### config.mk
export PLATFORM = asap7
export DESIGN_NAME = div_statemachine
export DESIGN_NICKNAME = d
export VERILOG_FILES = /design/src/rtl/datapath_pkg.sv /design/src/rtl/div_statemachine.sv
export SDC_FILE = /design/constraint.sdc
export NUM_CORES = 1
export LEC_CHECK = 0
export BUFFER_PORTS_ARGS = -buffer_cell BUFx2_ASAP7_75t_R
export CORE_AREA = 1 1 5.1 5.3
export CORNER = BC
export CTS_BUF_LIST = BUFx8_ASAP7_75t_R BUFx16f_ASAP7_75t_R
export CTS_CLUSTER_DIAMETER = 20
export DETAILED_ROUTE_END_ITERATION = 10
export DIE_AREA = 0 0 6.1 6.3
export HOLD_SLACK_MARGIN = 12.0
export PLACE_DENSITY = 0.64
export SYNTH_ARGS = -nofsm -noshare
export SYNTH_HDL_FRONTEND = slang
export SYNTH_SLANG_ARGS = --single-unit
export TNS_END_PERCENT = 100
### constraint.sdc
# times in ps, capacitances in fF
create_clock -name clk -period 200 [get_ports clk]
set_input_delay 20 -clock clk [delete_from_list [all_inputs] [get_ports clk]]
set_output_delay 20 -clock clk [all_outputs]
set_load 2 [all_outputs]
### src/rtl/datapath_pkg.sv
// Shared constants for the register-bank/ALU datapath: ALU opcodes, bus indices
// and the division sequencer state encoding.
package datapath_pkg;

    localparam logic [2:0] ALU_ADD   = 3'd0;
    localparam logic [2:0] ALU_SUB   = 3'd1;
    localparam logic [2:0] ALU_INC   = 3'd2;
    localparam logic [2:0] ALU_PASSA = 3'd3;
    localparam logic [2:0] ALU_AND   = 3'd4;
    localparam logic [2:0] ALU_OR    = 3'd5;
    localparam logic [2:0] ALU_XOR   = 3'd6;
    localparam logic [2:0] ALU_SHL   = 3'd7;

    // Bus A/B indices; on bus C index 7 means "write nothing".
    localparam logic [2:0] REG_R0   = 3'd0;
    localparam logic [2:0] REG_R1   = 3'd1;
    localparam logic [2:0] REG_R2   = 3'd2;
    localparam logic [2:0] REG_ZERO = 3'd3;
    localparam logic [2:0] REG_K0   = 3'd6;
    localparam logic [2:0] REG_K1   = 3'd7;
    localparam logic [2:0] WR_NONE  = 3'd7;

    typedef enum logic [3:0] {
        ST_IDLE,
        ST_LOAD_N,
        ST_LOAD_D,
        ST_CLR_Q,
        ST_CHK_Z,
        ST_CMP,
        ST_SUBT,
        ST_INCQ,
        ST_DONE,
        ST_ERR
    } div_state_e;

endpackage

### src/rtl/div_statemachine.sv
// Moore sequencer doing unsigned 8-bit division by repeated subtraction on the
// shared datapath: quotient ends in R2, remainder in R0.
module div_statemachine
    import datapath_pkg::*;
#(
    parameter int SELECTIONALU  = 3,
    parameter int SELECTIONDECO = 3,
    parameter int SRC_N         = 6,
    parameter int SRC_D         = 7
) (
    input  logic                     clk,
    input  logic                     lowRst,
    input  logic                     sStart,
    input  logic                     sOverflow,
    input  logic                     sNegative,
    input  logic                     sZero,
    input  logic                     sPar,
    input  logic                     sCarry,
    output logic [SELECTIONDECO-1:0] sSelDecoA,
    output logic [SELECTIONDECO-1:0] sSelDecoB,
    output logic [SELECTIONDECO-1:0] sSelDecoC,
    output logic [SELECTIONALU-1:0]  sSelAlu,
    output logic                     sBusy,
    output logic                     sDone,
    output logic                     sDivZero
);

    div_state_e state_q;
    div_state_e state_d;

    logic unused_flags;
    assign unused_flags = sOverflow ^ sNegative ^ sPar;

    always_ff @(posedge clk or negedge lowRst) begin
        if (!lowRst) begin
            state_q <= ST_IDLE;
        end else begin
            state_q <= state_d;
        end
    end

    // Idle control word is the default; each state overrides only what it needs.
    always_comb begin
        state_d   = state_q;
        sSelDecoA = SELECTIONDECO'(REG_ZERO);
        sSelDecoB = SELECTIONDECO'(REG_ZERO);
        sSelDecoC = SELECTIONDECO'(WR_NONE);
        sSelAlu   = SELECTIONALU'(ALU_ADD);
        sBusy     = 1'b1;
        sDone     = 1'b0;
        sDivZero  = 1'b0;

        case (state_q)
            ST_IDLE: begin
                sBusy = 1'b0;
                if (sStart) begin
                    state_d = ST_LOAD_N;
                end
            end
            ST_LOAD_N: begin
                sSelDecoA = SELECTIONDECO'(SRC_N);
                sSelDecoC = SELECTIONDECO'(REG_R0);
                state_d   = ST_LOAD_D;
            end
            ST_LOAD_D: begin
                sSelDecoA = SELECTIONDECO'(SRC_D);
                sSelDecoC = SELECTIONDECO'(REG_R1);
                state_d   = ST_CLR_Q;
            end
            ST_CLR_Q: begin
                sSelDecoC = SELECTIONDECO'(REG_R2);
                state_d   = ST_CHK_Z;
            end
            ST_CHK_Z: begin
                sSelDecoA = SELECTIONDECO'(REG_R1);
                state_d   = sZero ? ST_ERR : ST_CMP;
            end
            // Borrow on R0 - R1 means the remainder is already below the divisor.
            ST_CMP: begin
                sSelDecoA = SELECTIONDECO'(REG_R0);
                sSelDecoB = SELECTIONDECO'(REG_R1);
                sSelAlu   = SELECTIONALU'(ALU_SUB);
                state_d   = sCarry ? ST_DONE : ST_SUBT;
            end
            ST_SUBT: begin
                sSelDecoA = SELECTIONDECO'(REG_R0);
                sSelDecoB = SELECTIONDECO'(REG_R1);
                sSelDecoC = SELECTIONDECO'(REG_R0);
                sSelAlu   = SELECTIONALU'(ALU_SUB);
                state_d   = ST_INCQ;
            end
            ST_INCQ: begin
                sSelDecoA = SELECTIONDECO'(REG_R2);
                sSelDecoC = SELECTIONDECO'(REG_R2);
                sSelAlu   = SELECTIONALU'(ALU_INC);
                state_d   = ST_CMP;
            end
            ST_DONE: begin
                sDone   = 1'b1;
                state_d = ST_IDLE;
            end
            ST_ERR: begin
                sDone    = 1'b1;
                sDivZero = 1'b1;
                state_d  = ST_IDLE;
            end
            default: begin
                state_d = ST_IDLE;
            end
        endcase
    end

endmodule

; Word level (Yosys, flattened, before mapping)
; Index checks and enable logic that the tools add are counted.
[classes]
eq_ne = 10
reduce_logical = 5
mux = 11
[op_table]
columns = op, n
row1 = $pmux 4 s8, 1
row2 = $eq 4x3->1 const B, 4
row3 = $pmux 3 s5, 1
row4 = $mux 4, 3
row5 = $pmux 3 s3, 1
row6 = $eq 4x2->1 const B, 2
row7 = $eq 4x4->1 const B, 2
row8 = $reduce_or 2->1, 4
row9 = $eq 4x1->1 const B, 1
row10 = $logic_not 4->1, 1
row11 = $pmux 2 s2, 1
row12 = $mux 1, 3
row13 = $mux 2, 1
row14 = $ne 2x2->1 const B, 1
[totals]
out_inout_bits = 15
reg_bits = 4
wordCells = 27
in_bits = 8

; Depth between registers and ports, before layout
; Gate-level depths: netlist of the first run.
[depth]
ltp_word = 3
ltp_mapped = 4
ltp_nobuf = 3

; Worst setup path before layout of the first run
; OpenSTA, ideal clock, no wires.
[synth_path]
path_kind = register to output
startpoint = reg state_q[0]
endpoint = out sSelDecoC[0]
t_arrival_ps = 111.0
t_required_ps = 180.0
path_stages_with_launch = 5
n_path_buf = 1
path_slack_ps = 69.0
cell_sequence = DFFASRHQNx1 BUFx12f NAND2x1 OA211x2 INVx1
[synth_between]
elab_chain_len = 3
elab_cells_between_ends = 8
classes_between = 5 x eq/ne / 1 x mux / 2 x reduce/logical
[synth_lines]
columns = element, line_no
row1 = "start, declared", div_statemachine.sv:28  ; div_state_e state_q;
row2 = "start signal, assigned", div_statemachine.sv:38  ; state_q <= state_d;
row3 = $eq 4x3->1 (tied with other cells), div_statemachine.sv:53  ; case (state_q)
row4 = $reduce_or 2->1 (no line), n/a
row5 = $pmux 3 s3 (*), div_statemachine.sv:53
row6 = "end, declared", div_statemachine.sv:21  ; output logic [SELECTIONDECO-1:0] sSelDecoC,
; Every way passes the cells marked *; elsewhere a longest branch is shown, timed or not.

; Final worst setup path of the first run
[layout_path]
startpoint = reg state_q[0]
endpoint = out sSelAlu[1]
[layout_between]
elab_chain_len = 3
elab_cells_between_ends = 5
classes_between = 3 x eq/ne / 1 x mux / 1 x reduce/logical
[layout_lines]
columns = element, line_no
row1 = $eq 4x3->1, div_statemachine.sv:53
row2 = $reduce_or 2->1 (no line), n/a
row3 = $pmux 2 s2 (*), div_statemachine.sv:53
row4 = "end, declared", div_statemachine.sv:22  ; output logic [SELECTIONALU-1:0] sSelAlu,
; Marks and branches as above.

==> run summary, run 1 <==
status -> complete, no violations
worst skew pair latency -> 30 ps
skew final -> 0.325 ps
final setup vio count -> 0
Post-CTS Setup Inserts -> 0
Num CTS Buffers -> 3
DIE WIDTH -> 6.10 um
register bank with the most flops -> state_q
max-slew violations -> 0
FP Rows -> 15
total track usage -> 0.0377
FMAX -> 5150 MHz
syn_area_per_cell -> 0.118 sq um
average wire per standard cell -> 1.03 um
Starting Density -> 0.360
Buffers on Ports -> 16
1st-pass router iterations -> 2
Least-Margin Pin Slew -> 68.0 ps
Power Dens Cells -> 54700 mW/mm^2
CP Data Arrival Time -> 174 ps
max_cap viols -> 0
largest net degree at the start of global routing -> 12
max reg flops -> 4
I/O pin count -> 23
number of library cell types mapped by synthesis -> 24
clk slew on worst S/H paths -> 6 ps
power after layout -> 461 uW
Slew headroom -> 0.788
Vias/cell -> 4.53
critical path class -> reg -> out
CP required -> 180 ps
DPL Wire Length -> 86.6 um
adder-cell share of the synthesized area -> 0
vias in the first global route -> 451
Final Hold Fails -> 0
share of layout cells above drive strength 1 -> 0.603
clock root buffer -> BUFx8
antenna cells -> 0
Critical Path, Cell by Cell -> BUFx3 -> OR4x2 -> INVx1 -> BUFx2
RSZ-0062 raised after global routing -> no
aggregate global routing overflow -> 0
final setup TNS -> 0 ps
Top Registers -> state_q: 4 flops
DRT iter0 DRCs -> 9
largest family of logic cells by synthesized area -> simple AND/OR/NAND/NOR gates
post-layout min period -> 194 ps
multi-input logic area -> 3.05 sq um
Seq/Total Area, Yosys -> 0.257
Core Footprint -> 16.4 sq um
DRT Wirelength -> 106 um
NumNets Final -> 83
Leakage Power -> 0.00472 uW
layout overhead on the synthesized area -> 42.7%
post-cts repair resize count -> 0
htree depth -> 1
flop2flop setup slack -> 53 ps
CP max FO -> 6
simple-gate share of the synthesized area -> 0.281
period utilization -> 0.972
ANT nets after route -> 0
Post-Syn Area -> 5.91 sq um
register area -> 1.52 sq um
worst ir drop on vdd -> 9440 uV
Crit-path slowest cell -> DFFASRHQNx1
clock buffer depth -> 2
post-synthesis register bit count -> 4
Cells after Synth -> 50
xor and xnor area share after synthesis -> 0.0272
CTS sink count -> 4
Synth Warn # -> 1
Residual DRC -> 0
CP Launch Type -> flop
DR vias -> 467
gpl congestion -> 0.458
area fraction in compound gates after synthesis -> 0.207
full die area -> 38.4 sq um
fill count -> 115
slowest stage delay, CP -> 61 ps
Worst Hold Class -> in -> reg
die height -> 6.30 um
CTS tree -> done
Hold-fix buffers, CTS -> 3
Critical Path Sink Type -> output port
global-route wire length before repair -> 183 um
synthesized netlist by cell type:
library cell,count,share of area
OR4x2,1,0.020
XOR2x2,1,0.027
AND3x4,2,0.069
INVx2,1,0.0099
AND4x2,1,0.020
OAI21x1,2,0.040
BUFx2,3,0.037
TIEHIx1,1,0.0074
TIELOx1,1,0.0074
INVx5,1,0.017
NAND2x1,3,0.044
AND2x2,3,0.044
OR3x1,1,0.015
NAND2x2,1,0.025
AND3x1,2,0.030
AO32x2,1,0.022
OA21x2,3,0.052
BUFx12f,1,0.044
INVx1,8,0.059
DFFASRHQNx1,4,0.26
NOR2x1,1,0.015
OA211x2,4,0.079
AO21x1,1,0.015
BUFx3,3,0.044
metrics by stage:
step | hold WS [ps] | cells | setup WS [ps] | instance area, sq um | util
2_1_floorplan | 3.10 | 55 | 69.0 | 6.12 | -
3_3_place_gp | 17.6 | 97 | 38.4 | 7.68 | 0.468
3_5_place_dp | 17.9 | 97 | 37.5 | 7.68 | 0.468
4_1_cts | 16.3 | 103 | 5.09 | 8.43 | 0.514
5_1_grt | 17.2 | 103 | 0.406 | 8.43 | 0.514
6_report | 16.4 | 103 | 5.66 | 8.43 | 0.514
worst max-delay path: cells and delay by family, from the launching register on:
family	cells	cell delay, ps
DFF	1	61
and+or+nand+nor	1	32
buffers and inverters	3	50
report_power, final:
part | internal [uW] | leakage [uW] | switching (uW) | total [uW]
Clock | 67.3 | 0.000457 | 13.8 | 81.1
Combinational | 163 | 0.00381 | 140 | 304
Sequential | 48.8 | 0.000447 | 27.1 | 75.8
worst paths after layout:
kind | to | cells after the start | startpoint
min in group asynchronous | state_q[2] | 4 | lowRst
min | state_q[3] | 4 | sZero
max in group asynchronous | state_q[1] | 4 | lowRst
max | sSelAlu[1] | 4 | state_q[0]
min reg2reg | state_q[1] | 2 | state_q[3]
max reg2reg | state_q[2] | 3 | state_q[2]
cell usage in the layout, fill, tap and decap left out, drive strengths merged, types with 2 or more instances in the layout:
| cell | instances |
|---|---|
| BUF | 25 |
| DFFASRHQN | 4 |
| TIEHI | 5 |
| NAND2 | 4 |
| TIELO | 2 |
| OA21 | 3 |
| OA211 | 4 |
| AND2 | 3 |
| INV | 10 |
| AND3 | 4 |
| OAI21 | 2 |
logic make-up after synthesis:
logic type,after synthesis
buf+inv,17
compound gates,11
other cells,2
simple gates,15
flops,4
xor+xnor,1
layout make-up:
cell class | count | area share
well taps | 30 | 0.104
tie cells | 7 | 0.0363
inverters | 10 | 0.0606
repair buffers | 22 | 0.196
flip-flops and latches | 4 | 0.180
clock buffers | 3 | 0.0623
multi-input cells | 27 | 0.362
per-layer routing:
metal	track usage	up-vias	routed length [um]
M1	-	196	-
M2	0.0741	234	37
M3	0.0708	27	50
M4	0.0333	10	13
M5	0.00871	0	4
M6	0	0	0
M7	0	-	0
No activity file was read; power rests on OpenSTA's default activity.
==> run 2: changes to the inputs <==
- BUFFER_PORTS_ARGS: -buffer_cell BUFx2_ASAP7_75t_R -> default
- DONT_BUFFER_PORTS: default -> 1
- PLACE_DENSITY: 0.64 -> 0.52
- clock period: 200 -> 228 ps (I/O delays scaled with it)
==> run summary, run 2 (synthesis results as in run 1) <==
status -> complete, no violations
gpl congestion -> 0.466
Slew headroom -> 0.769
clock share of power -> 0.203
Worst Hold Class -> in -> reg
max reg flops -> 4
DR vias -> 419
share of layout cells above drive strength 1 -> 0.500
flop2flop setup slack -> 78 ps
CTS tree -> done
NumNets Final -> 68
Power Dens Cells -> 48000 mW/mm^2
CP max FO -> 11
global-route wire length before repair -> 184 um
max-slew violations -> 0
placed insts -> 79
FMAX -> 5210 MHz
full die area -> 38.4 sq um
clk slew on worst S/H paths -> 6 ps
most common cell after layout, fill and taps aside -> INVx1
worst skew pair latency -> 30 ps
Post-DP Area -> 6.34 sq um
Top Registers -> state_q: 4 flops
wl on M2 -> 38 um
die height -> 6.30 um
average wire per standard cell -> 1.19 um
RSZ-0062 raised after global routing -> no
Vias/cell -> 4.76
Residual DRC -> 0
1st-pass router iterations -> 2
hold slack -> 16.8 ps
antenna cells -> 0
critical path class -> reg -> out
Final Hold Fails -> 0
most frequent cells in the layout -> 8 x INVx1, 6 x BUFx2, 5 x TIEHIx1, 4 x OA211x2, 4 x DFFASRHQNx1
final setup TNS -> 0 ps
Buffers on Ports -> 0
CP Launch Type -> flop
DPL Wire Length -> 82.1 um
final setup vio count -> 0
clock root buffer -> BUFx8
vias in the first global route -> 444
CP required -> 205 ps
Leakage Power -> 0.00378 uW
Critical Path Sink Type -> output port
I/O pin count -> 23
Net Sw Power -> 146 uW
ANT nets after route -> 0
CTS sink count -> 4
aggregate global routing overflow -> 0
Num CTS Buffers -> 3
Sw Share -> 0.417
WL M4 -> 11 um
worst ir drop on vdd -> 8160 uV
Seq pwr share -> 0.230
total track usage -> 0.0377
Comb power frac -> 0.568
max_cap viols -> 0
Least-Margin Pin Slew -> 73.8 ps
clock buffer depth -> 2
Core Footprint -> 16.4 sq um
post-layout min period -> 192 ps
final instance area -> 7.30 sq um
Cell Int Power -> 204 uW
layout overhead on the synthesized area -> 23.7%
largest net degree at the start of global routing -> 12
Starting Density -> 0.360
DRT iter0 DRCs -> 13
Detail Route M3 WL -> 46 um
FP Rows -> 15
post-cts repair resize count -> 0
CP Data Arrival Time -> 169 ps
DIE WIDTH -> 6.10 um
htree depth -> 1
period utilization -> 0.841
skew final -> 0.290 ps
DRT Wirelength -> 105 um
register bank with the most flops -> state_q
final std cells w/o fill -> 88
run 2: cell count changes in the layout (fill, tap and decap cells not counted), sizes merged:
cell | previous run | this run
BUF | 25 | 10
run 2: metrics by stage:
step	utilization	total power (uW)	worst slack [ps]
2_1_floorplan	-	286	94.2
5_1_grt	0.445	367	31.6
3_5_place_dp	0.387	277	67.6
3_3_place_gp	0.387	278	68.0
6_report	0.445	350	36.2
4_1_cts	0.445	354	35.1
run 2: power groups by stage:
| stage | Sequential (uW) | Combinational [uW] | Clock, uW |
|---|---|---|---|
| floorplan | 52.3 | 233 | 0 |
| global placement | 82.2 | 195 | 0 |
| detailed placement | 81.9 | 195 | 0 |
| CTS | 81.3 | 202 | 71.3 |
| global route | 83.5 | 210 | 73.4 |
| finish | 80.4 | 199 | 71.0 |
run 2: cell type report:
cell class | count | area (sq um)
repair buffers | 7 | 0.525
clock buffers | 3 | 0.525
fillers | 95 | 9.10
multi-input cells | 27 | 3.05
well taps | 30 | 0.875
flip-flops and latches | 4 | 1.52
inverters | 10 | 0.510
tie cells | 7 | 0.306
run 2: repair_timing:
action | in CTS | in global routing
hold endpoints to repair | 6 | 0
setup buffers | 0 | 0
hold buffers | 6 | 0
endpoints found under the setup margin | 0 | 0
run 2: worst paths after layout:
path | startpoint | cells past startpoint | end
max | state_q[1] | 3 | sSelDecoB[1]
min | sStart | 2 | state_q[0]
max reg2reg | state_q[0] | 4 | state_q[2]
min reg2reg | state_q[3] | 1 | state_q[1]
max in group asynchronous | lowRst | 4 | state_q[0]
min in group asynchronous | lowRst | 4 | state_q[2]
run 2: per-layer routing:
metal  share of wire  up-vias  GRT usage
M1                 -      166          -
M2              0.36      214     0.0792
M3              0.44       27     0.0651
M4              0.10       12     0.0149
M5             0.086        0     0.0283
M6                 0        0          0
M7                 0        -          0
run 2: worst max-delay path, stage by stage (launching register included):
cell         delay, ps
DFFASRHQNx1         69
XOR2x2              36
AND3x4              22
INVx1               11
==> run 3: changes to the inputs <==
- clock period: 228 -> 191 ps (I/O delays scaled with it)
==> run summary, run 3 (synthesis results as in run 1) <==
status -> complete, no violations
reg2reg start -> state_q[2]
Num CTS Buffers -> 3
Slew headroom -> 0.781
Critical Path Sink Type -> output port
hold path depth -> 3
CTS sink count -> 4
antenna cells -> 0
I/O pin count -> 23
NumNets Final -> 70
slowest stage delay, CP -> 67 ps
Crit path top cell by count -> INVx1
worst ir drop on vdd -> 10400 uV
Final Hold Fails -> 0
Worst Hold Class -> in -> reg
final setup TNS -> 0 ps
most frequent cells in the layout -> 8 x INVx1, 6 x BUFx2, 5 x TIEHIx1, 4 x OA211x2, 4 x DFFASRHQNx1
gpl congestion -> 0.465
Critical Path, Cell by Cell -> INVx1 -> OA211x2 -> INVx1
clock buffer depth -> 2
max-slew violations -> 0
DIE WIDTH -> 6.10 um
FP Rows -> 15
Power Dens Cells -> 57600 mW/mm^2
clk slew on worst S/H paths -> 7 ps
worst hold endpoint -> state_q[2]
Post-CTS Setup Inserts -> 0
Cell Int Power -> 254 uW
final setup vio count -> 0
CP required -> 172 ps
Top Registers -> state_q: 4 flops
vias in the first global route -> 450
clock root buffer -> BUFx8
FMAX -> 5510 MHz
DRT iter0 DRCs -> 2
period utilization -> 0.950
Comb power frac -> 0.621
Net Sw Power -> 180 uW
die height -> 6.30 um
layout overhead on the synthesized area -> 27.7%
aggregate global routing overflow -> 0
max_cap viols -> 0
post-layout min period -> 181 ps
DPL Wire Length -> 85 um
htree depth -> 1
max reg flops -> 4
ANT nets after route -> 0
post-cts repair resize count -> 0
Sw Share -> 0.414
share of layout cells above drive strength 1 -> 0.517
full die area -> 38.4 sq um
CP Data Arrival Time -> 162 ps
skew final -> 0.361 ps
register bank with the most flops -> state_q
DRT Wirelength -> 113 um
clock share of power -> 0.198
Crit-path slowest cell -> DFFASRHQNx1
FF-to-FF End -> state_q[2]
Final WS setup -> 9.60 ps
CP Launch Type -> flop
flop2flop setup slack -> 41 ps
total track usage -> 0.0414
critical path class -> reg -> out
Core Footprint -> 16.4 sq um
CP max FO -> 11
CTS tree -> done
worst hold start -> sCarry
Worst R2R Path Depth -> 3
most common cell after layout, fill and taps aside -> INVx1
Vias/cell -> 4.94
largest net degree at the start of global routing -> 12
Least-Margin Pin Slew -> 69.9 ps
1st-pass router iterations -> 2
Buffers on Ports -> 0
DR vias -> 445
Leakage Power -> 0.00406 uW
Residual DRC -> 0
global-route wire length before repair -> 192 um
Starting Density -> 0.360
worst slack, placed -> 42.4 ps
Seq pwr share -> 0.181
RSZ-0062 raised after global routing -> no
worst skew pair latency -> 31 ps
average wire per standard cell -> 1.26 um
-- run 3: how the worst max path moves through the flow --
stage	from	end	slack [ps]	depth (start not counted)
global placement	state_q[0]	sSelDecoC[0]	42	4
CTS	state_q[2]	sSelDecoA[0]	10	3
global route	state_q[2]	sSelDecoA[0]	3	3
finish	state_q[2]	sSelDecoA[0]	10	3
detailed placement	state_q[2]	sSelDecoA[0]	42	3
floorplan	state_q[0]	sSelDecoC[0]	61	4
-- run 3: per-layer routing --
layer / share of wire / vias to the layer above / GRT usage / wire [um]
M7: 0 / - / 0 / 0
M6: 0 / 0 / 0 / 0
M5: 0.088 / 0 / 0.0348 / 10
M4: 0.088 / 12 / 0.0195 / 10
M3: 0.44 / 33 / 0.0740 / 50
M2: 0.36 / 230 / 0.0774 / 41
M1: - / 170 / - / -
-- run 3: area by class of cell --
type                            instances  area [sq um]
Tie cell                                7         0.306
Sequential cell                         4          1.52
Multi-Input combinational cell         27          3.05
Tap cell                               30         0.875
Fill cell                              98          8.86
Clock buffer                            3         0.525
Inverter                               10         0.510
Timing Repair Buffer                    9         0.758
-- run 3: worst max-delay path: cells and delay by family (launching register included) --
kind | cells | cell delay [ps]
compound gates | 1 | 28
flops | 1 | 67
buf+inv | 2 | 34
-- run 3: metrics by stage --
stage | total power [uW] | utilization | hold slack [ps] | instance area, sq um | instances
global route | 453 | 0.460 | 12.9 | 7.54 | 90
finish | 434 | 0.460 | 12.8 | 7.54 | 90
floorplan | 341 | - | 2.20 | 6.12 | 55
detailed placement | 345 | 0.401 | 2.27 | 6.58 | 81
global placement | 345 | 0.401 | 2.27 | 6.58 | 81
CTS | 438 | 0.460 | 12.8 | 7.54 | 90
-- run 3: power by group through the flow --
stage,combinational (uW),clock (uW),sequential (uW)
after floorplan,279,0,62.5
after global placement,265,0,79.8
after detailed placement,265,0,79.7
after CTS,272,86.3,79.3
after global routing,282,89.4,81.3
final,269,85.9,78.7
-- run 3: repair_timing --
action / 4_1_cts / 5_1_grt
endpoints found under the setup margin: 0 / 0
hold buffers: 6 / 0
hold endpoints to repair: 6 / 0
